===== config.mk =====
export PLATFORM = ihp-sg13g2
export DESIGN_NAME = mul_iter_flat
export DESIGN_NICKNAME = d
export VERILOG_FILES = /design/src/rtl/mul_iter_pkg.sv /design/src/rtl/mul_iter_if.sv /design/src/rtl/mul_iter_adder.sv /design/src/rtl/mul_iter.sv /design/src/flat_wrapper.sv
export SDC_FILE = /design/constraint.sdc
export NUM_CORES = 1
export LEC_CHECK = 0
export BUFFER_PORTS_ARGS = -buffer_cell sg13g2_buf_2
export CAP_MARGIN = 20
export CORE_MARGIN = 18
export CORE_UTILIZATION = 40
export DETAILED_ROUTE_END_ITERATION = 10
export GPL_TIMING_DRIVEN = 0
export PLACE_DENSITY = 0.56
export SYNTH_ARGS = -nofsm -noshare
export SYNTH_HDL_FRONTEND = slang
export SYNTH_HIERARCHICAL = 1
export SYNTH_SLANG_ARGS = --single-unit

===== constraint.sdc =====
create_clock -name clk_i -period 3.5 [get_ports clk_i]
set_input_delay 0.175 -clock clk_i [delete_from_list [all_inputs] [get_ports clk_i]]
set_output_delay 0.175 -clock clk_i [all_outputs]
set_load 0.03 [all_outputs]

===== src/rtl/mul_iter_pkg.sv =====
// Shared types for the iterative multiplier: RV32M multiply opcodes and FSM states.
// Sign helpers say which operands an op treats as two's complement.
package mul_pkg;

  typedef enum logic [1:0] {
    MUL    = 2'd0,
    MULH   = 2'd1,
    MULHSU = 2'd2,
    MULHU  = 2'd3
  } mul_op_t;

  typedef enum logic [1:0] {
    IDLE = 2'd0,
    BUSY = 2'd1,
    DONE = 2'd2
  } state_t;

  function automatic logic op_a_signed(input mul_op_t op);
    return (op == MULH) || (op == MULHSU);
  endfunction

  function automatic logic op_b_signed(input mul_op_t op);
    return (op == MULH);
  endfunction

endpackage


===== src/rtl/mul_iter_if.sv =====
// Request/response bundle between the core and the multiplier.
// The master drives start/op/operands; the slave (multiplier) returns ready/valid/product.
interface mul_iter_if
  import mul_pkg::*;
#(
  parameter int N = 32
);
  logic           start_i;
  mul_op_t        op_i;
  logic [N-1:0]   A_i;
  logic [N-1:0]   B_i;
  logic           ready_o;
  logic           valid_o;
  logic [N-1:0]   result_o;
  logic [2*N-1:0] prod_o;

  modport master (
    output start_i, op_i, A_i, B_i,
    input  ready_o, valid_o, result_o, prod_o
  );

  modport slave (
    input  start_i, op_i, A_i, B_i,
    output ready_o, valid_o, result_o, prod_o
  );
endinterface


===== src/rtl/mul_iter_adder.sv =====
// Ripple-style N-bit adder with carry in/out; combinational, no latency, no backpressure.
module adder #(
  parameter int N = 32
) (
  input  logic [N-1:0] A_i,
  input  logic [N-1:0] B_i,
  input  logic         Cin_i,
  output logic [N-1:0] S_o,
  output logic         Cout_o
);
  logic [N:0] w_sum;

  assign w_sum  = {1'b0, A_i} + {1'b0, B_i} + {{N{1'b0}}, Cin_i};
  assign S_o    = w_sum[N-1:0];
  assign Cout_o = w_sum[N];
endmodule


===== src/rtl/mul_iter.sv =====
// Shift-and-add RV32M multiplier, fixed N+1 cycles start->valid; ready_o=0 while busy, start ignored then.
// SIGNED_MUL_EN enables signed MULH/MULHSU via magnitude conversion and a final negate.
module mul_iter
  import mul_pkg::*;
#(
  parameter int N = 32
) (
  input  logic       clk_i,
  input  logic       resetn_i,
  mul_iter_if.slave  bus
);
  localparam int CW = $clog2(N);
  localparam logic [N-1:0] ONE_N = {{(N-1){1'b0}}, 1'b1};

  state_t         r_state, w_state_nxt;
  mul_op_t        r_op;
  logic [N-1:0]   r_mcand, r_mplier, r_result;
  logic [2*N-1:0] r_acc, r_prod;
  logic [CW-1:0]  r_cnt;

  logic           w_start, w_last, w_co;
  logic [N-1:0]   w_addend, w_sum, w_a_mag, w_b_mag, w_result_fin;
  logic [2*N-1:0] w_acc_nxt, w_prod_fin;

  assign w_addend = r_mplier[0] ? r_mcand : '0;

  adder #(.N(N)) u_acc_add (
    .A_i    (r_acc[2*N-1:N]),
    .B_i    (w_addend),
    .Cin_i  (1'b0),
    .S_o    (w_sum),
    .Cout_o (w_co)
  );

  // Carry-out lands in the MSB on the shift, so the accumulator never overflows.
  assign w_acc_nxt = {w_co, w_sum, r_acc[N-1:1]};

`ifdef SIGNED_MUL_EN
  logic           r_neg;
  logic           w_a_neg, w_b_neg, w_unused_co;
  logic [2*N-1:0] w_prod_neg;

  assign w_a_neg = op_a_signed(bus.op_i) & bus.A_i[N-1];
  assign w_b_neg = op_b_signed(bus.op_i) & bus.B_i[N-1];
  assign w_a_mag = w_a_neg ? ((~bus.A_i) + ONE_N) : bus.A_i;
  assign w_b_mag = w_b_neg ? ((~bus.B_i) + ONE_N) : bus.B_i;

  adder #(.N(2*N)) u_neg_add (
    .A_i    (~w_acc_nxt),
    .B_i    ('0),
    .Cin_i  (1'b1),
    .S_o    (w_prod_neg),
    .Cout_o (w_unused_co)
  );

  assign w_prod_fin = r_neg ? w_prod_neg : w_acc_nxt;

  always_ff @(posedge clk_i or negedge resetn_i) begin
    if (!resetn_i) begin
      r_neg <= 1'b0;
    end else if (w_start) begin
      r_neg <= w_a_neg ^ w_b_neg;
    end
  end
`else
  assign w_a_mag    = bus.A_i;
  assign w_b_mag    = bus.B_i;
  assign w_prod_fin = w_acc_nxt;
`endif

  assign w_result_fin = (r_op == MUL) ? w_prod_fin[N-1:0] : w_prod_fin[2*N-1:N];

  always_comb begin
    w_state_nxt = r_state;
    w_start     = 1'b0;
    w_last      = 1'b0;
    case (r_state)
      IDLE: begin
        if (bus.start_i) begin
          w_start     = 1'b1;
          w_state_nxt = BUSY;
        end
      end
      BUSY: begin
        if (r_cnt == CW'(N-1)) begin
          w_last      = 1'b1;
          w_state_nxt = DONE;
        end
      end
      DONE:    w_state_nxt = IDLE;
      default: w_state_nxt = IDLE;
    endcase
  end

  always_ff @(posedge clk_i or negedge resetn_i) begin
    if (!resetn_i) begin
      r_state  <= IDLE;
      r_op     <= MUL;
      r_mcand  <= '0;
      r_mplier <= '0;
      r_acc    <= '0;
      r_cnt    <= '0;
      r_prod   <= '0;
      r_result <= '0;
    end else begin
      r_state <= w_state_nxt;
      if (w_start) begin
        r_mcand  <= w_a_mag;
        r_mplier <= w_b_mag;
        r_op     <= bus.op_i;
        r_acc    <= '0;
        r_cnt    <= '0;
      end else if (r_state == BUSY) begin
        r_acc    <= w_acc_nxt;
        r_mplier <= r_mplier >> 1;
        r_cnt    <= r_cnt + CW'(1);
        if (w_last) begin
          r_prod   <= w_prod_fin;
          r_result <= w_result_fin;
        end
      end
    end
  end

  assign bus.ready_o  = (r_state == IDLE);
  assign bus.valid_o  = (r_state == DONE);
  assign bus.result_o = r_result;
  assign bus.prod_o   = r_prod;
endmodule


===== src/flat_wrapper.sv =====
// flat-port wrapper written by rule: the top's interface ports become plain ports
module mul_iter_flat import mul_pkg::*;
#(
  parameter int N = 32
)
  (clk_i, resetn_i, bus_start_i, bus_op_i, bus_A_i, bus_B_i, bus_ready_o, bus_valid_o, bus_result_o, bus_prod_o);
  mul_iter_if #(.N(N)) bus_i ();
  input  logic clk_i;
  input  logic resetn_i;
  input wire logic [$bits(bus_i.start_i)-1:0] bus_start_i;
  input wire logic [$bits(bus_i.op_i)-1:0] bus_op_i;
  input wire logic [$bits(bus_i.A_i)-1:0] bus_A_i;
  input wire logic [$bits(bus_i.B_i)-1:0] bus_B_i;
  output wire logic [$bits(bus_i.ready_o)-1:0] bus_ready_o;
  output wire logic [$bits(bus_i.valid_o)-1:0] bus_valid_o;
  output wire logic [$bits(bus_i.result_o)-1:0] bus_result_o;
  output wire logic [$bits(bus_i.prod_o)-1:0] bus_prod_o;
  assign bus_i.start_i = bus_start_i;
  assign bus_i.op_i = bus_op_i;
  assign bus_i.A_i = bus_A_i;
  assign bus_i.B_i = bus_B_i;
  assign bus_ready_o = bus_i.ready_o;
  assign bus_valid_o = bus_i.valid_o;
  assign bus_result_o = bus_i.result_o;
  assign bus_prod_o = bus_i.prod_o;
  mul_iter #(.N(N)) u_core (.clk_i(clk_i), .resetn_i(resetn_i), .bus(bus_i));
endmodule

## Yosys cells after proc, flatten, opt, wreduce, memory -nomap -nowiden

Cells that the tools add are included.

- Flip-flop bits (word level): 233
- Input port bits: 69

- $add $sub $neg: 2
- Equal/unequal tests: 5
- Muxes and demuxes: 15
- Bitwise gates (word level): 1
- Reduce and logical (&&, ||, !) cells: 5

Operators with widths:

| cell | number |
|---|---|
| $mux 32 | 4 |
| $mux 64 | 2 |
| $add 32x32->33 | 1 |
| $mux 5 | 2 |
| $add 5x1->5 const B | 1 |
| $eq 5x5->1 const B | 1 |
| $logic_not 2->1 | 2 |
| $mux 1 | 4 |
| $mux 2 | 2 |
| $pmux 2 s2 | 1 |
| $reduce_and 3->1 | 1 |
| $eq 2x1->1 const B | 1 |
| $eq 2x2->1 const B | 1 |
| $ne 2x1->1 const B | 1 |
| $ne 2x2->1 const B | 1 |
| $reduce_and 2->1 | 1 |
| $reduce_bool 2->1 | 1 |
| $not 1->1 | 1 |

## Longest topological paths before layout

Gate-level depths: netlist of run 1.

- Depth after elaboration: 4
- Depth in mapped cells: 18
- Mapped depth without buffers: 15

## Cells and area by module

Netlist of run 1, hierarchy kept.

By module, submodules not included:

| module | instances | cells each | area each (µm²) | seq. area each (µm²) |
|---|---|---|---|---|
| mul_iter | 1 | 834 | 17877.9 | 11365.4 |
| adder | 1 | 281 | 2950.0 | 0.0 |

## Worst setup path after synthesis of run 1

Ideal clock, no wire load.

- Path kind: register to register
- Start: register u_core.r_mplier[0]
- End: register u_core.r_result[24], in the netlist u_core/bus.result_o[24]
- Setup time: 118 ps
- Arrival time: 2333 ps
- Required time: 3382 ps
- Setup slack: 1049 ps
- Cell stages (with the launch flop): 18
- Path buffers: 2
- Cells stage by stage: dfrbpq_1 > buf_1 > buf_1 > and2_1 > o21ai_1 > and2_1 > o21ai_1 > a221oi_1 > nor3_1 > nor4_2 > o21ai_1 > a221oi_1 > nor2_2 > and4_1 > nor4_2 > inv_1 > o21ai_1 > mux2_1

- Cells in the longest elaborated chain, start to end: 3

RTL lines:

| element | RTL line | source |
|---|---|---|
| start, declared | mul_iter.sv:17 | `logic [N-1:0] r_mcand, r_mplier, r_result;` |
| start signal, assigned | mul_iter.sv:109 | `r_mplier <= w_b_mag;` |
| start signal, assigned | mul_iter.sv:115 | `r_mplier <= r_mplier >> 1;` |
| $mux 32 | mul_iter.sv:25 | `assign w_addend = r_mplier[0] ? r_mcand : '0;` |
| net u_core.w_addend[0] | mul_iter.sv:22 | `logic [N-1:0] w_addend, w_sum, w_a_mag, w_b_mag, w_result_fin;` |
| $add 32x32->33 | mul_iter_adder.sv:13 | `assign w_sum = {1'b0, A_i} + {1'b0, B_i} + {{N{1'b0}}, Cin_i};` |
| net u_core.w_sum[25] | mul_iter.sv:22 |  |
| $mux 32 | mul_iter.sv:71 | `assign w_result_fin = (r_op == MUL) ? w_prod_fin[N-1:0] : w_prod_fin[2*N-1:N];` |
| end signal, assigned | mul_iter.sv:119 | `r_result <= w_result_fin;` |
| end, declared | mul_iter.sv:17 |  |

The timed path passes the listed nets, and every way through them passes these cells.
A chain may end at the register's enable or synchronous reset.

## Worst setup path after layout of run 1

- Start: register u_core.r_mplier[0]
- End: register u_core.r_result[31], in the netlist u_core/bus.result_o[31]

- Cells in the longest elaborated chain, start to end: 3

RTL lines:

| element | RTL line | source |
|---|---|---|
| $mux 32 | mul_iter.sv:25 |  |
| net u_core.w_addend[1] | mul_iter.sv:22 |  |
| $add 32x32->33 | mul_iter_adder.sv:13 |  |
| net u_core.w_co | mul_iter.sv:21 | `logic w_start, w_last, w_co;` |
| $mux 32 | mul_iter.sv:71 |  |

The timed path passes the listed nets, and every way through them passes these cells.

==> results.md, run 1 <==
* PD cells at 454 mW/mm2
* Setup violators final at 0
* ANT cells at 0
* # Max-Cap Violations at 0
* DR iter-0 viols at 467
* Share of layout cells above drive strength 1 at 17.1%
* Row cnt at 60
* Worst-path clk slew at 0.03 ns
* Yosys warnings at 5
* Vias in the first global route at 9,645
* Total Wirelength at 46,700 um
* Area of the multi-input gates at 0.00808 mm2
* Post-DP HPWL at 37,000 um
* Status: completed
* Post-synthesis sequential area ratio at 54.6%
* Clock Sinks at 232
* Clock Latency Late Sink at 0.30 ns
* Via-per-instance ratio at 6.22
* First-pass GRT wire length at 70,300 um
* Post-synth top flop: dfrbpq_1
* Max-fanout violation count at 0
* GR peak layer: Metal2
* Post-layout min period at 3.16 ns
* Crit-path max FO at 8
* Synth Register Bits at 232
* CTS tree: built
* Die width at 264 um
* Critical Path RT at 3.67 ns
* Worst EP arrival at 3.33 ns
* Post-synth top cells: dfrbpq_1, o21ai_1, mux2_1
* Tot Pwr at 11.3 mW
* Total track usage at 8.81%
* Worst Clk Skew at 0.00940 ns
* N_taps at 0
* Cts hold-fix bufs at 0
* Most numerous cell on the critical path: a21oi_1
* Worst hold slack at 0.0667 ns
* Vias at 8,912
* Cts bufs inserted at 38
* P&R area growth vs syn at 19.2%
* Die span in y at 264 um
* Most frequent cell after synthesis: dfrbpq_1
* Final RePlAce weighted congestion at 0.518
* GR Util Metal3 at 15.5%
* Metal4 Usage GRT at 0%
* CP Class: flop to flop
* GRT overflow at 0
* Initial antenna violation count at 0
* CTS Root Cell: buf_8
* Final Cycle Share at 90.2%
* Fillers at 3,018
* Syn_area_per_cell at 18.7 um2
* Largest net degree at the start of global routing at 9
* Clk buf depth at 3
* Final cell count without fillers at 1,432
* Wire per inst at 32.6 um
* DIE AREA at 0.0698 mm2
* Cell Area, Synth at 0.0208 mm2
* Post-synth cell types at 34
* Slowest stage delay, CP at 0.33 ns
* CTS H-tree lvls at 3
* Starting Density at 40.4%
* Worst-Margin Slew at 0.419 ns
* LEAKAGE at 1830 nW
* RSZ-0062 raised after global routing: false
* Relative slew margins at 83.3%
* Ports at 167
* CP cell instances: buf_1 -> buf_1 -> and2_1 -> nor2_1 -> or3_2 -> o21ai_1 -> buf_2 -> a221oi_1 -> buf_8 -> nor2_1 -> a221oi_1 -> buf_2 -> a21oi_1 -> a21oi_1 -> nor3_1 -> a21oi_1 -> a21oi_1 -> inv_1 -> o21ai_1 -> mux2_1
* VDD IR max at 5.91 mV
* Metal2 GRT Util at 20.2%
* Synth top area cells: dfrbpq_1, mux2_1, o21ai_1
* Core area at 0.0516 mm2
* Area leader, netlist: dfrbpq_1
* IO Port Bufs at 166
* Slowest stage cell, crit path: dfrbpq_1
* Final Max Slew Viols at 0
* Delay-heaviest family, CP: compound AO/OA/AOI/OAI gates
* Achievable Freq at 0.317 GHz
* Post-detailed-route count of antenna-violating nets at 0
* DRC Markers at 0
* Fin. Hold Viols at 0
* CP startpoint kind: flop
* Buf/Inv on CP at 6
* Post_cts resized at 0
* Nets at 1,500
* Gate Count Post-Synth at 1,115
* Placed Cells at 1,383
* Yosys top cell area share at 54.6%
* DRT Pass-1 Iters at 4
* CP Capture Type: flop
* Reg area at 0.0114 mm2
* Worst Hold Class: input port to flop
logic make-up after synthesis:
kind of cell | share of synthesized area (%)
DFF | 54.6
AOI/OAI and AO/OA | 11.4
other | 0.0348
xor gates and xnor gates | 4.53
and+or+nand+nor | 11.4
muxes | 11.4
buffers and inverters | 6.63
sequential cells by signal, summed over array words and instances, names as in the netlist:
register             flops
u_core/r_acc            63
u_core/r_mplier         32
u_core/r_state           2
u_core/bus.prod_o       64
u_core/bus.result_o     32
u_core/r_cnt             5
u_core/r_mcand          32
u_core/r_op              2
final cells by class:
cell class,count,share of cell area [%]
tie cells,4,0.117
clock buffers,41,6.70
repair buffers,274,9.31
plain buffers,63,3.19
inverters,107,2.35
multi-input cells,711,32.5
flip-flops and latches,232,45.8
cell usage in the layout (no fill, tap or decap):
cell	Yosys	final
nand3b_1	2	2
and4_1	2	2
buf_8	8	18
buf_16	4	36
nor4_1	4	4
mux2_1	131	131
a22oi_1	36	36
nor4_2	2	2
buf_4	4	4
buf_1	36	139
and2_1	42	42
nand2b_1	11	11
nor2_2	2	2
and3_1	3	3
and4_2	1	1
nor2b_1	3	3
or3_2	1	1
tielo	1	4
o21ai_1	165	165
nor2_1	31	31
nand2_1	63	63
or2_1	8	8
nor3_1	9	9
xor2_1	24	24
a221oi_1	7	7
or3_1	2	2
a21oi_1	21	21
nand4_1	4	4
a21o_1	16	16
buf_2	12	181
inv_1	107	107
nand3_1	80	80
xnor2_1	41	41
dfrbpq_1	232	232
per-layer routing:
metal / routed length (um) / vias to the layer above / share of wire (%)
Metal1: - / 4656 / -
Metal2: 23700 / 4186 / 51
Metal3: 22700 / 66 / 49
Metal4: 282 / 4 / 0.60
Metal5: 19 / - / 0.041
where the power goes:
part	internal, mW	switching [mW]	total [mW]
Sequential	4.92	0.504	5.42
Combinational	1.47	2.06	3.53
Clock	1.51	0.791	2.31
timing repair:
action / 4_1_cts / 5_1_grt
setup buffers: 3 / 6
gates cloned: 0 / 0
pin swaps: 2 / 2
endpoints found under the setup margin: 10 / 15
per-stage QoR:
step / area (um2) / TNS (ns) / worst slack (ns) / utilization (%)
3_5_place_dp: 23100 / -1.02 / -0.238 / 44.7
4_1_cts: 24800 / 0 / 0.0787 / 48.0
6_report: 24800 / 0 / 0.342 / 48.1
2_1_floorplan: 20900 / 0 / 1.05 / -
3_3_place_gp: 22400 / -0.300 / -0.141 / 43.3
5_1_grt: 24800 / 0 / 0.0171 / 48.1
worst paths after layout:
path / from / endpoint / slack [ns] / cells after the start
max: u_core/r_mplier[0] / u_core/bus.result_o[31] / 0.34 / 20
min in group asynchronous: resetn_i / u_core/r_cnt[2] / 0.43 / 3
min: bus_A_i[25] / u_core/r_mcand[25] / 0.07 / 2
max in group asynchronous: resetn_i / u_core/bus.prod_o[25] / 2.27 / 6
max reg2reg: u_core/r_mplier[0] / u_core/bus.result_o[31] / 0.34 / 20
min reg2reg: u_core/r_mplier[6] / u_core/r_mplier[6] / 0.29 / 2
No activity file was read; power rests on OpenSTA's default activity.
==> run 2, diff against run 1 <==
SETUP_SLACK_MARGIN = 0.4   (was not set)
==> results.md, run 2 (synthesis results as in run 1) <==
* Most numerous cell on the critical path: buf_1
* CTS Root Cell: buf_8
* N_taps at 0 (unchanged)
* Clock Latency Late Sink at 0.30 ns (about the same)
* Worst-Margin Slew at 0.428 ns (+0.00883 ns)
* Worst Reg-to-Reg Cells at 24 (+20%)
* CTS tree: built
* IO Port Bufs at 166 (unchanged)
* ANT cells at 0 (unchanged)
* Worst-path clk slew at 0.03 ns (about the same)
* Achievable Freq at 0.356 GHz (+12%)
* Vias at 9,020 (+1.2%)
* Worst Clk Skew at 0.0107 ns (+0.00126 ns)
* Cts hold-fix bufs at 0 (unchanged)
* Worst EP arrival at 2.99 ns (-0.34 ns)
* Path length in cells of the critical path at 24 (+20%)
* Nets at 1,512 (+0.80%)
* Wire per inst at 32.4 um (-0.41%)
* Starting Density at 40.4% (unchanged)
* Ports at 167 (unchanged)
* Relative slew margins at 82.9% (-0.35 points)
* Row cnt at 60 (unchanged)
* CP cell instances: buf_4 -> buf_1 -> buf_2 -> and2_1 -> nor2_1 -> or3_2 -> o21ai_1 -> buf_2 -> a221oi_1 -> buf_8 -> o21ai_1 -> nand3_1 -> buf_1 -> buf_1 -> buf_1 -> buf_1 -> buf_1 -> buf_1 -> buf_1 -> nor2_1 -> xor2_1 -> inv_1 -> o21ai_1 -> mux2_1
* Clock Sinks at 232 (unchanged)
* Core area at 0.0516 mm2 (unchanged)
* Slowest stage cell, crit path: or3_2
* Delay-heaviest family, CP: buffers and inverters
* RSZ-0062 raised after global routing: false
* Share of layout cells above drive strength 1 at 17.4% (+0.27 points)
* Initial antenna violation count at 0 (unchanged)
* P&R area growth vs syn at 19.7%
* VDD IR max at 5.39 mV (-8.9%)
* Via-per-instance ratio at 6.25 (+0.37%)
* PD cells at 454 mW/mm2 (about the same)
* Total track usage at 8.83% (+0.019 points)
* LEAKAGE at 1820 nW (-0.33%)
* First-pass GRT wire length at 70,500 um (+0.25%)
* Metal4 wire length at 472 um (+67%)
* DR iter-0 viols at 434 (-7.1%)
* Final Cycle Share at 80.3% (-9.9 points)
* DRC Markers at 0 (unchanged)
* CP Class: flop to flop
* DIE AREA at 0.0698 mm2 (unchanged)
* GRT overflow at 0 (unchanged)
* Crit-path max FO at 8 (unchanged)
* Post-layout util at 48.3% (+0.21 points)
* Setup Slack @ Placement at -0.238 ns (unchanged)
* Vias in the first global route at 9,678 (+0.34%)
* Status: completed
* Post-DP HPWL at 37,000 um (unchanged)
* Setup violators final at 0 (unchanged)
* Die width at 264 um (unchanged)
* CP Capture Type: flop
* Hold path depth at 2 (unchanged)
* Post-layout min period at 2.81 ns (-0.348 ns)
* Metal3 WL at 22,700 um (+0.26%)
* Fin. Hold Viols at 0 (unchanged)
* Post-detailed-route count of antenna-violating nets at 0 (unchanged)
* Wl on Metal2 at 23,600 um (-0.22%)
* Worst Hold Class: input port to flop
* Number of flip-flops in the largest register at 64 (unchanged)
* CP startpoint kind: flop
* Most frequent cells in the layout: dfrbpq_1, buf_2, o21ai_1
* CTS H-tree lvls at 3 (unchanged)
* Slowest stage delay, CP at 0.18 ns (-0.15 ns)
* Critical Path RT at 3.68 ns (about the same)
* Final RePlAce weighted congestion at 0.518 (unchanged)
* Clk buf depth at 3 (unchanged)
* Max-fanout violation count at 0 (unchanged)
* Final Max Slew Viols at 0 (unchanged)
* DRT Pass-1 Iters at 5 (+1)
* Total Wirelength at 46,900 um (+0.43%)
* Commonest non-fill, non-tap cell in the layout: dfrbpq_1
* Buf/Inv on CP at 13 (+7)
* Die span in y at 264 um (unchanged)
* Final WS setup at 0.690 ns (+0.348 ns)
* Cts bufs inserted at 38 (unchanged)
* Largest net degree at the start of global routing at 9 (unchanged)
* # Max-Cap Violations at 0 (unchanged)
run 2: report_power, final:
group	internal, mW	switching (mW)
Clock	1.51	0.792
Sequential	4.92	0.494
Combinational	1.51	2.08
run 2: through the flow:
| stage | setup TNS (ns) | instances | power, mW | hold slack, ns | cell area (um2) |
|---|---|---|---|---|---|
| CTS | 0 | 1431 | 11.3 | 0.0387 | 24800 |
| finish | 0 | 1444 | 11.3 | 0.0676 | 24900 |
| global route | 0 | 1444 | 11.9 | 0.0327 | 24900 |
| floorplan | 0 | 1118 | 7.76 | 0.265 | 20900 |
| global placement | -0.300 | 1284 | 8.81 | 0.281 | 22400 |
| detailed placement | -1.02 | 1383 | 8.93 | 0.291 | 23100 |
run 2: final cells by class:
cell class | count | area [um2]
fillers | 3015 | 26700
flip-flops and latches | 232 | 11400
tie cells | 4 | 29.0
plain buffers | 64 | 806
clock buffers | 41 | 1660
inverters | 107 | 582
repair buffers | 285 | 2390
multi-input cells | 711 | 8090
run 2: worst paths after layout:
check                                   startpoint  slack, ns                      end
worst max-delay path            u_core/r_mplier[0]       0.69  u_core/bus.result_o[15]
worst min-delay path                   bus_A_i[25]       0.07       u_core/r_mcand[25]
worst max register to register  u_core/r_mplier[0]       0.69  u_core/bus.result_o[15]
worst min register to register  u_core/r_mplier[6]       0.29       u_core/r_mplier[6]
max in group asynchronous                 resetn_i       2.25    u_core/bus.prod_o[25]
min in group asynchronous                 resetn_i       0.44          u_core/r_cnt[2]
run 2: routing by layer:
layer	up-vias	share of wire, %	track usage, %
Metal1	4675	-	-
Metal2	4235	50	20.2
Metal3	106	48	15.5
Metal4	4	1.0	0
Metal5	-	0.043	0
run 2: worst reg2reg max path, delay by kind of cell (launching register included):
kind | cells | stage delay, ns
simple gates | 5 | 0.62
flops | 1 | 0.17
mux | 1 | 0.12
xor+xnor | 1 | 0.15
compound gates | 4 | 0.45
buf+inv | 13 | 1.16
run 2: timing repair:
action,CTS,global route
setup endpoints to repair,40,20
cloned,0,0
resized for setup,1,6
setup buffers,7,13
hold endpoints to repair,0,0
pin swaps,4,9
==> run 3, diff against run 2 <==
PLACE_DENSITY = 0.58   (was 0.56)
clock period = 2.4 ns   (was 3.5 ns; I/O delays follow)
==> results.md, run 3 (synthesis results as in run 1) <==
* Status: complete, but fails checks
* Failing checks: negative setup slack
* DRC Markers at 0 (unchanged)
* Clk buf depth at 3 (unchanged)
* Worst-Margin Slew at 0.476 ns (+0.0484 ns)
* Critical Path Start: u_core/r_mplier[0]
* Post-layout min period at 2.67 ns (-0.136 ns)
* VDD IR max at 11.0 mV (+100%)
* Vias in the first global route at 9,898 (+2.3%)
* Crit-path max FO at 7 (-1)
* CP Capture Type: flop
* Share of layout cells above drive strength 1 at 19.8% (+2.5 points)
* Fin. Hold Viols at 0 (unchanged)
* Worst Hold Class: input port to flop
* Final cell count without fillers at 1,587 (+9.9%)
* DR iter-0 viols at 481 (+11%)
* ANT cells at 0 (unchanged)
* Worst hold slack at 0.0300 ns (-0.0376 ns)
* CP startpoint kind: flop
* Worst-path clk slew at 0.03 ns (about the same)
* Commonest non-fill, non-tap cell in the layout: buf_1
* Core area at 0.0516 mm2 (unchanged)
* Setup violators final at 44 (+44)
* CP Class: flop to flop
* Relative slew margins at 81.0% (-1.9 points)
* DIE AREA at 0.0698 mm2 (unchanged)
* Setup TNS at -5.67 ns (-5.67 ns)
* IO Port Bufs at 166 (unchanged)
* CTS Root Cell: buf_8
* Final Max Slew Viols at 0 (unchanged)
* P&R area growth vs syn at 27.3%
* Vias at 9,556 (+5.9%)
* Final Cycle Share at 111% (+31 points)
* DRT Pass-1 Iters at 5 (unchanged)
* Total track usage at 9.01% (+0.18 points)
* Initial antenna violation count at 0 (unchanged)
* Nets at 1,655 (+9.5%)
* Wire per inst at 30.5 um (-6.1%)
* Final RePlAce weighted congestion at 0.524 (+1.2%)
* CTS H-tree lvls at 3 (unchanged)
* Via-per-instance ratio at 6.02 (-3.6%)
* CTS tree: built
* Post-detailed-route count of antenna-violating nets at 0 (unchanged)
* GRT overflow at 0 (unchanged)
* R2r startpoint: u_core/r_mplier[0]
* N_taps at 0 (unchanged)
* Reg-to-reg setup timing slack at -0.27 ns (-0.96 ns)
* Final WS setup at -0.274 ns (-0.964 ns)
* Fillers at 2,928 (-2.9%)
* Clock Latency Late Sink at 0.29 ns (about the same)
* Post-DP HPWL at 36,600 um (-1.0%)
* Worst Clk Skew at 0.0155 ns (+0.00479 ns)
* Achievable Freq at 0.374 GHz (+5.1%)
* RSZ-0062 raised after global routing: true
* Worst Reg-to-Reg Cells at 25 (+4.2%)
* Setup Slack @ Placement at -1.11 ns (-0.872 ns)
* Critical Path RT at 2.57 ns (-1.11 ns)
* Critical R2R Capture: u_core/bus.result_o[16]
* Row cnt at 60 (unchanged)
* LEAKAGE at 1740 nW (-4.2%)
* # Max-Cap Violations at 0 (unchanged)
* Ports at 167 (unchanged)
* Die span in y at 264 um (unchanged)
* Most frequent cells in the layout: buf_1, dfrbpq_1, buf_2
* Worst EP arrival at 2.84 ns (-0.15 ns)
* Number of flip-flops in the largest register at 64 (unchanged)
* Largest net degree at the start of global routing at 9 (unchanged)
* Max-fanout violation count at 0 (unchanged)
* End of the critical path: u_core/bus.result_o[16]
* PD cells at 668 mW/mm2 (+47%)
* First-pass GRT wire length at 72,200 um (+2.4%)
* Clock Sinks at 232 (unchanged)
* Die width at 264 um (unchanged)
* Placed Cells at 1,382 (-0.072%)
* Cts bufs inserted at 38 (unchanged)
* Starting Density at 40.4% (unchanged)
* Total Wirelength at 48,400 um (+3.2%)
==> run 3: changes by cell type in the layout (fill, tap and decap cells not counted), sizes merged <==
cell | previous run | this run
buf | 390 | 511
dlygate4sd3 | 0 | 22
==> run 3: area by class of cell <==
class,count,area (um2),share of cell area [%]
multi-input combinational,711,8210,30.9
buffer,64,856,3.23
inverter,107,593,2.24
tie,4,29.0,0.109
sequential,232,11400,42.9
timing repair buffer,428,3800,14.3
clock buffer,41,1660,6.27
==> run 3: layer usage <==
metal   up-vias  global-route usage [%]  routed length [um]
Metal3      147                    15.1               22500
Metal5        -                       0                   6
Metal2     4460                    21.6               25100
Metal1     4947                       -                   -
Metal4        2                       0                 778
==> run 3: worst min-delay path by stage <==
stage,from,endpoint,slack [ns],cells after the start
after floorplan,resetn_i,u_core/bus.prod_o[0],0.22,0
after global routing,bus_A_i[11],u_core/r_mcand[11],0.001,2
after CTS,bus_A_i[6],u_core/r_mcand[6],0.0002,2
after detailed placement,u_core/r_acc[42],u_core/r_acc[42],0.29,2
final,bus_A_i[11],u_core/r_mcand[11],0.03,2
after global placement,u_core/r_acc[42],u_core/r_acc[42],0.28,2
==> run 3: worst max-delay path, cell delays in order, from the launching register on <==
cell	delay (ns)
dfrbpq_1	0.19
buf_8	0.09
buf_16	0.07
buf_16	0.06
and2_2	0.13
nand2_2	0.07
a21o_1	0.12
buf_1	0.07
a221oi_1	0.09
buf_2	0.13
a221oi_1	0.06
buf_8	0.13
o21ai_1	0.12
buf_1	0.10
buf_1	0.06
nand3_1	0.10
o21ai_1	0.19
buf_1	0.11
buf_1	0.07
buf_1	0.06
buf_1	0.07
nand2_2	0.05
xnor2_1	0.13
inv_2	0.06
o21ai_1	0.11
mux2_1	0.11
==> run 3: what timing repair did <==
action,4_1_cts,5_1_grt
hold endpoints to repair,19,3
hold buffers,19,3
gates resized for setup,31,34
setup endpoints to repair,79,87
setup buffers,96,46
pin swaps,47,36
==> run 3: per-stage QoR <==
step                util (%)  area [um2]  total power [mW]
finish                  51.4       26500              17.7
global route            51.4       26500              18.7
CTS                     50.4       26000              17.3
detailed placement      44.8       23100              13.1
global placement        43.5       22400              12.9
floorplan                  -       20900              11.4
==> run 3: power breakdown <==
part / internal (mW) / switching (mW)
clock network: 2.21 / 1.17
logic: 2.98 / 3.48
registers: 7.17 / 0.705
total: 12.4 / 5.35
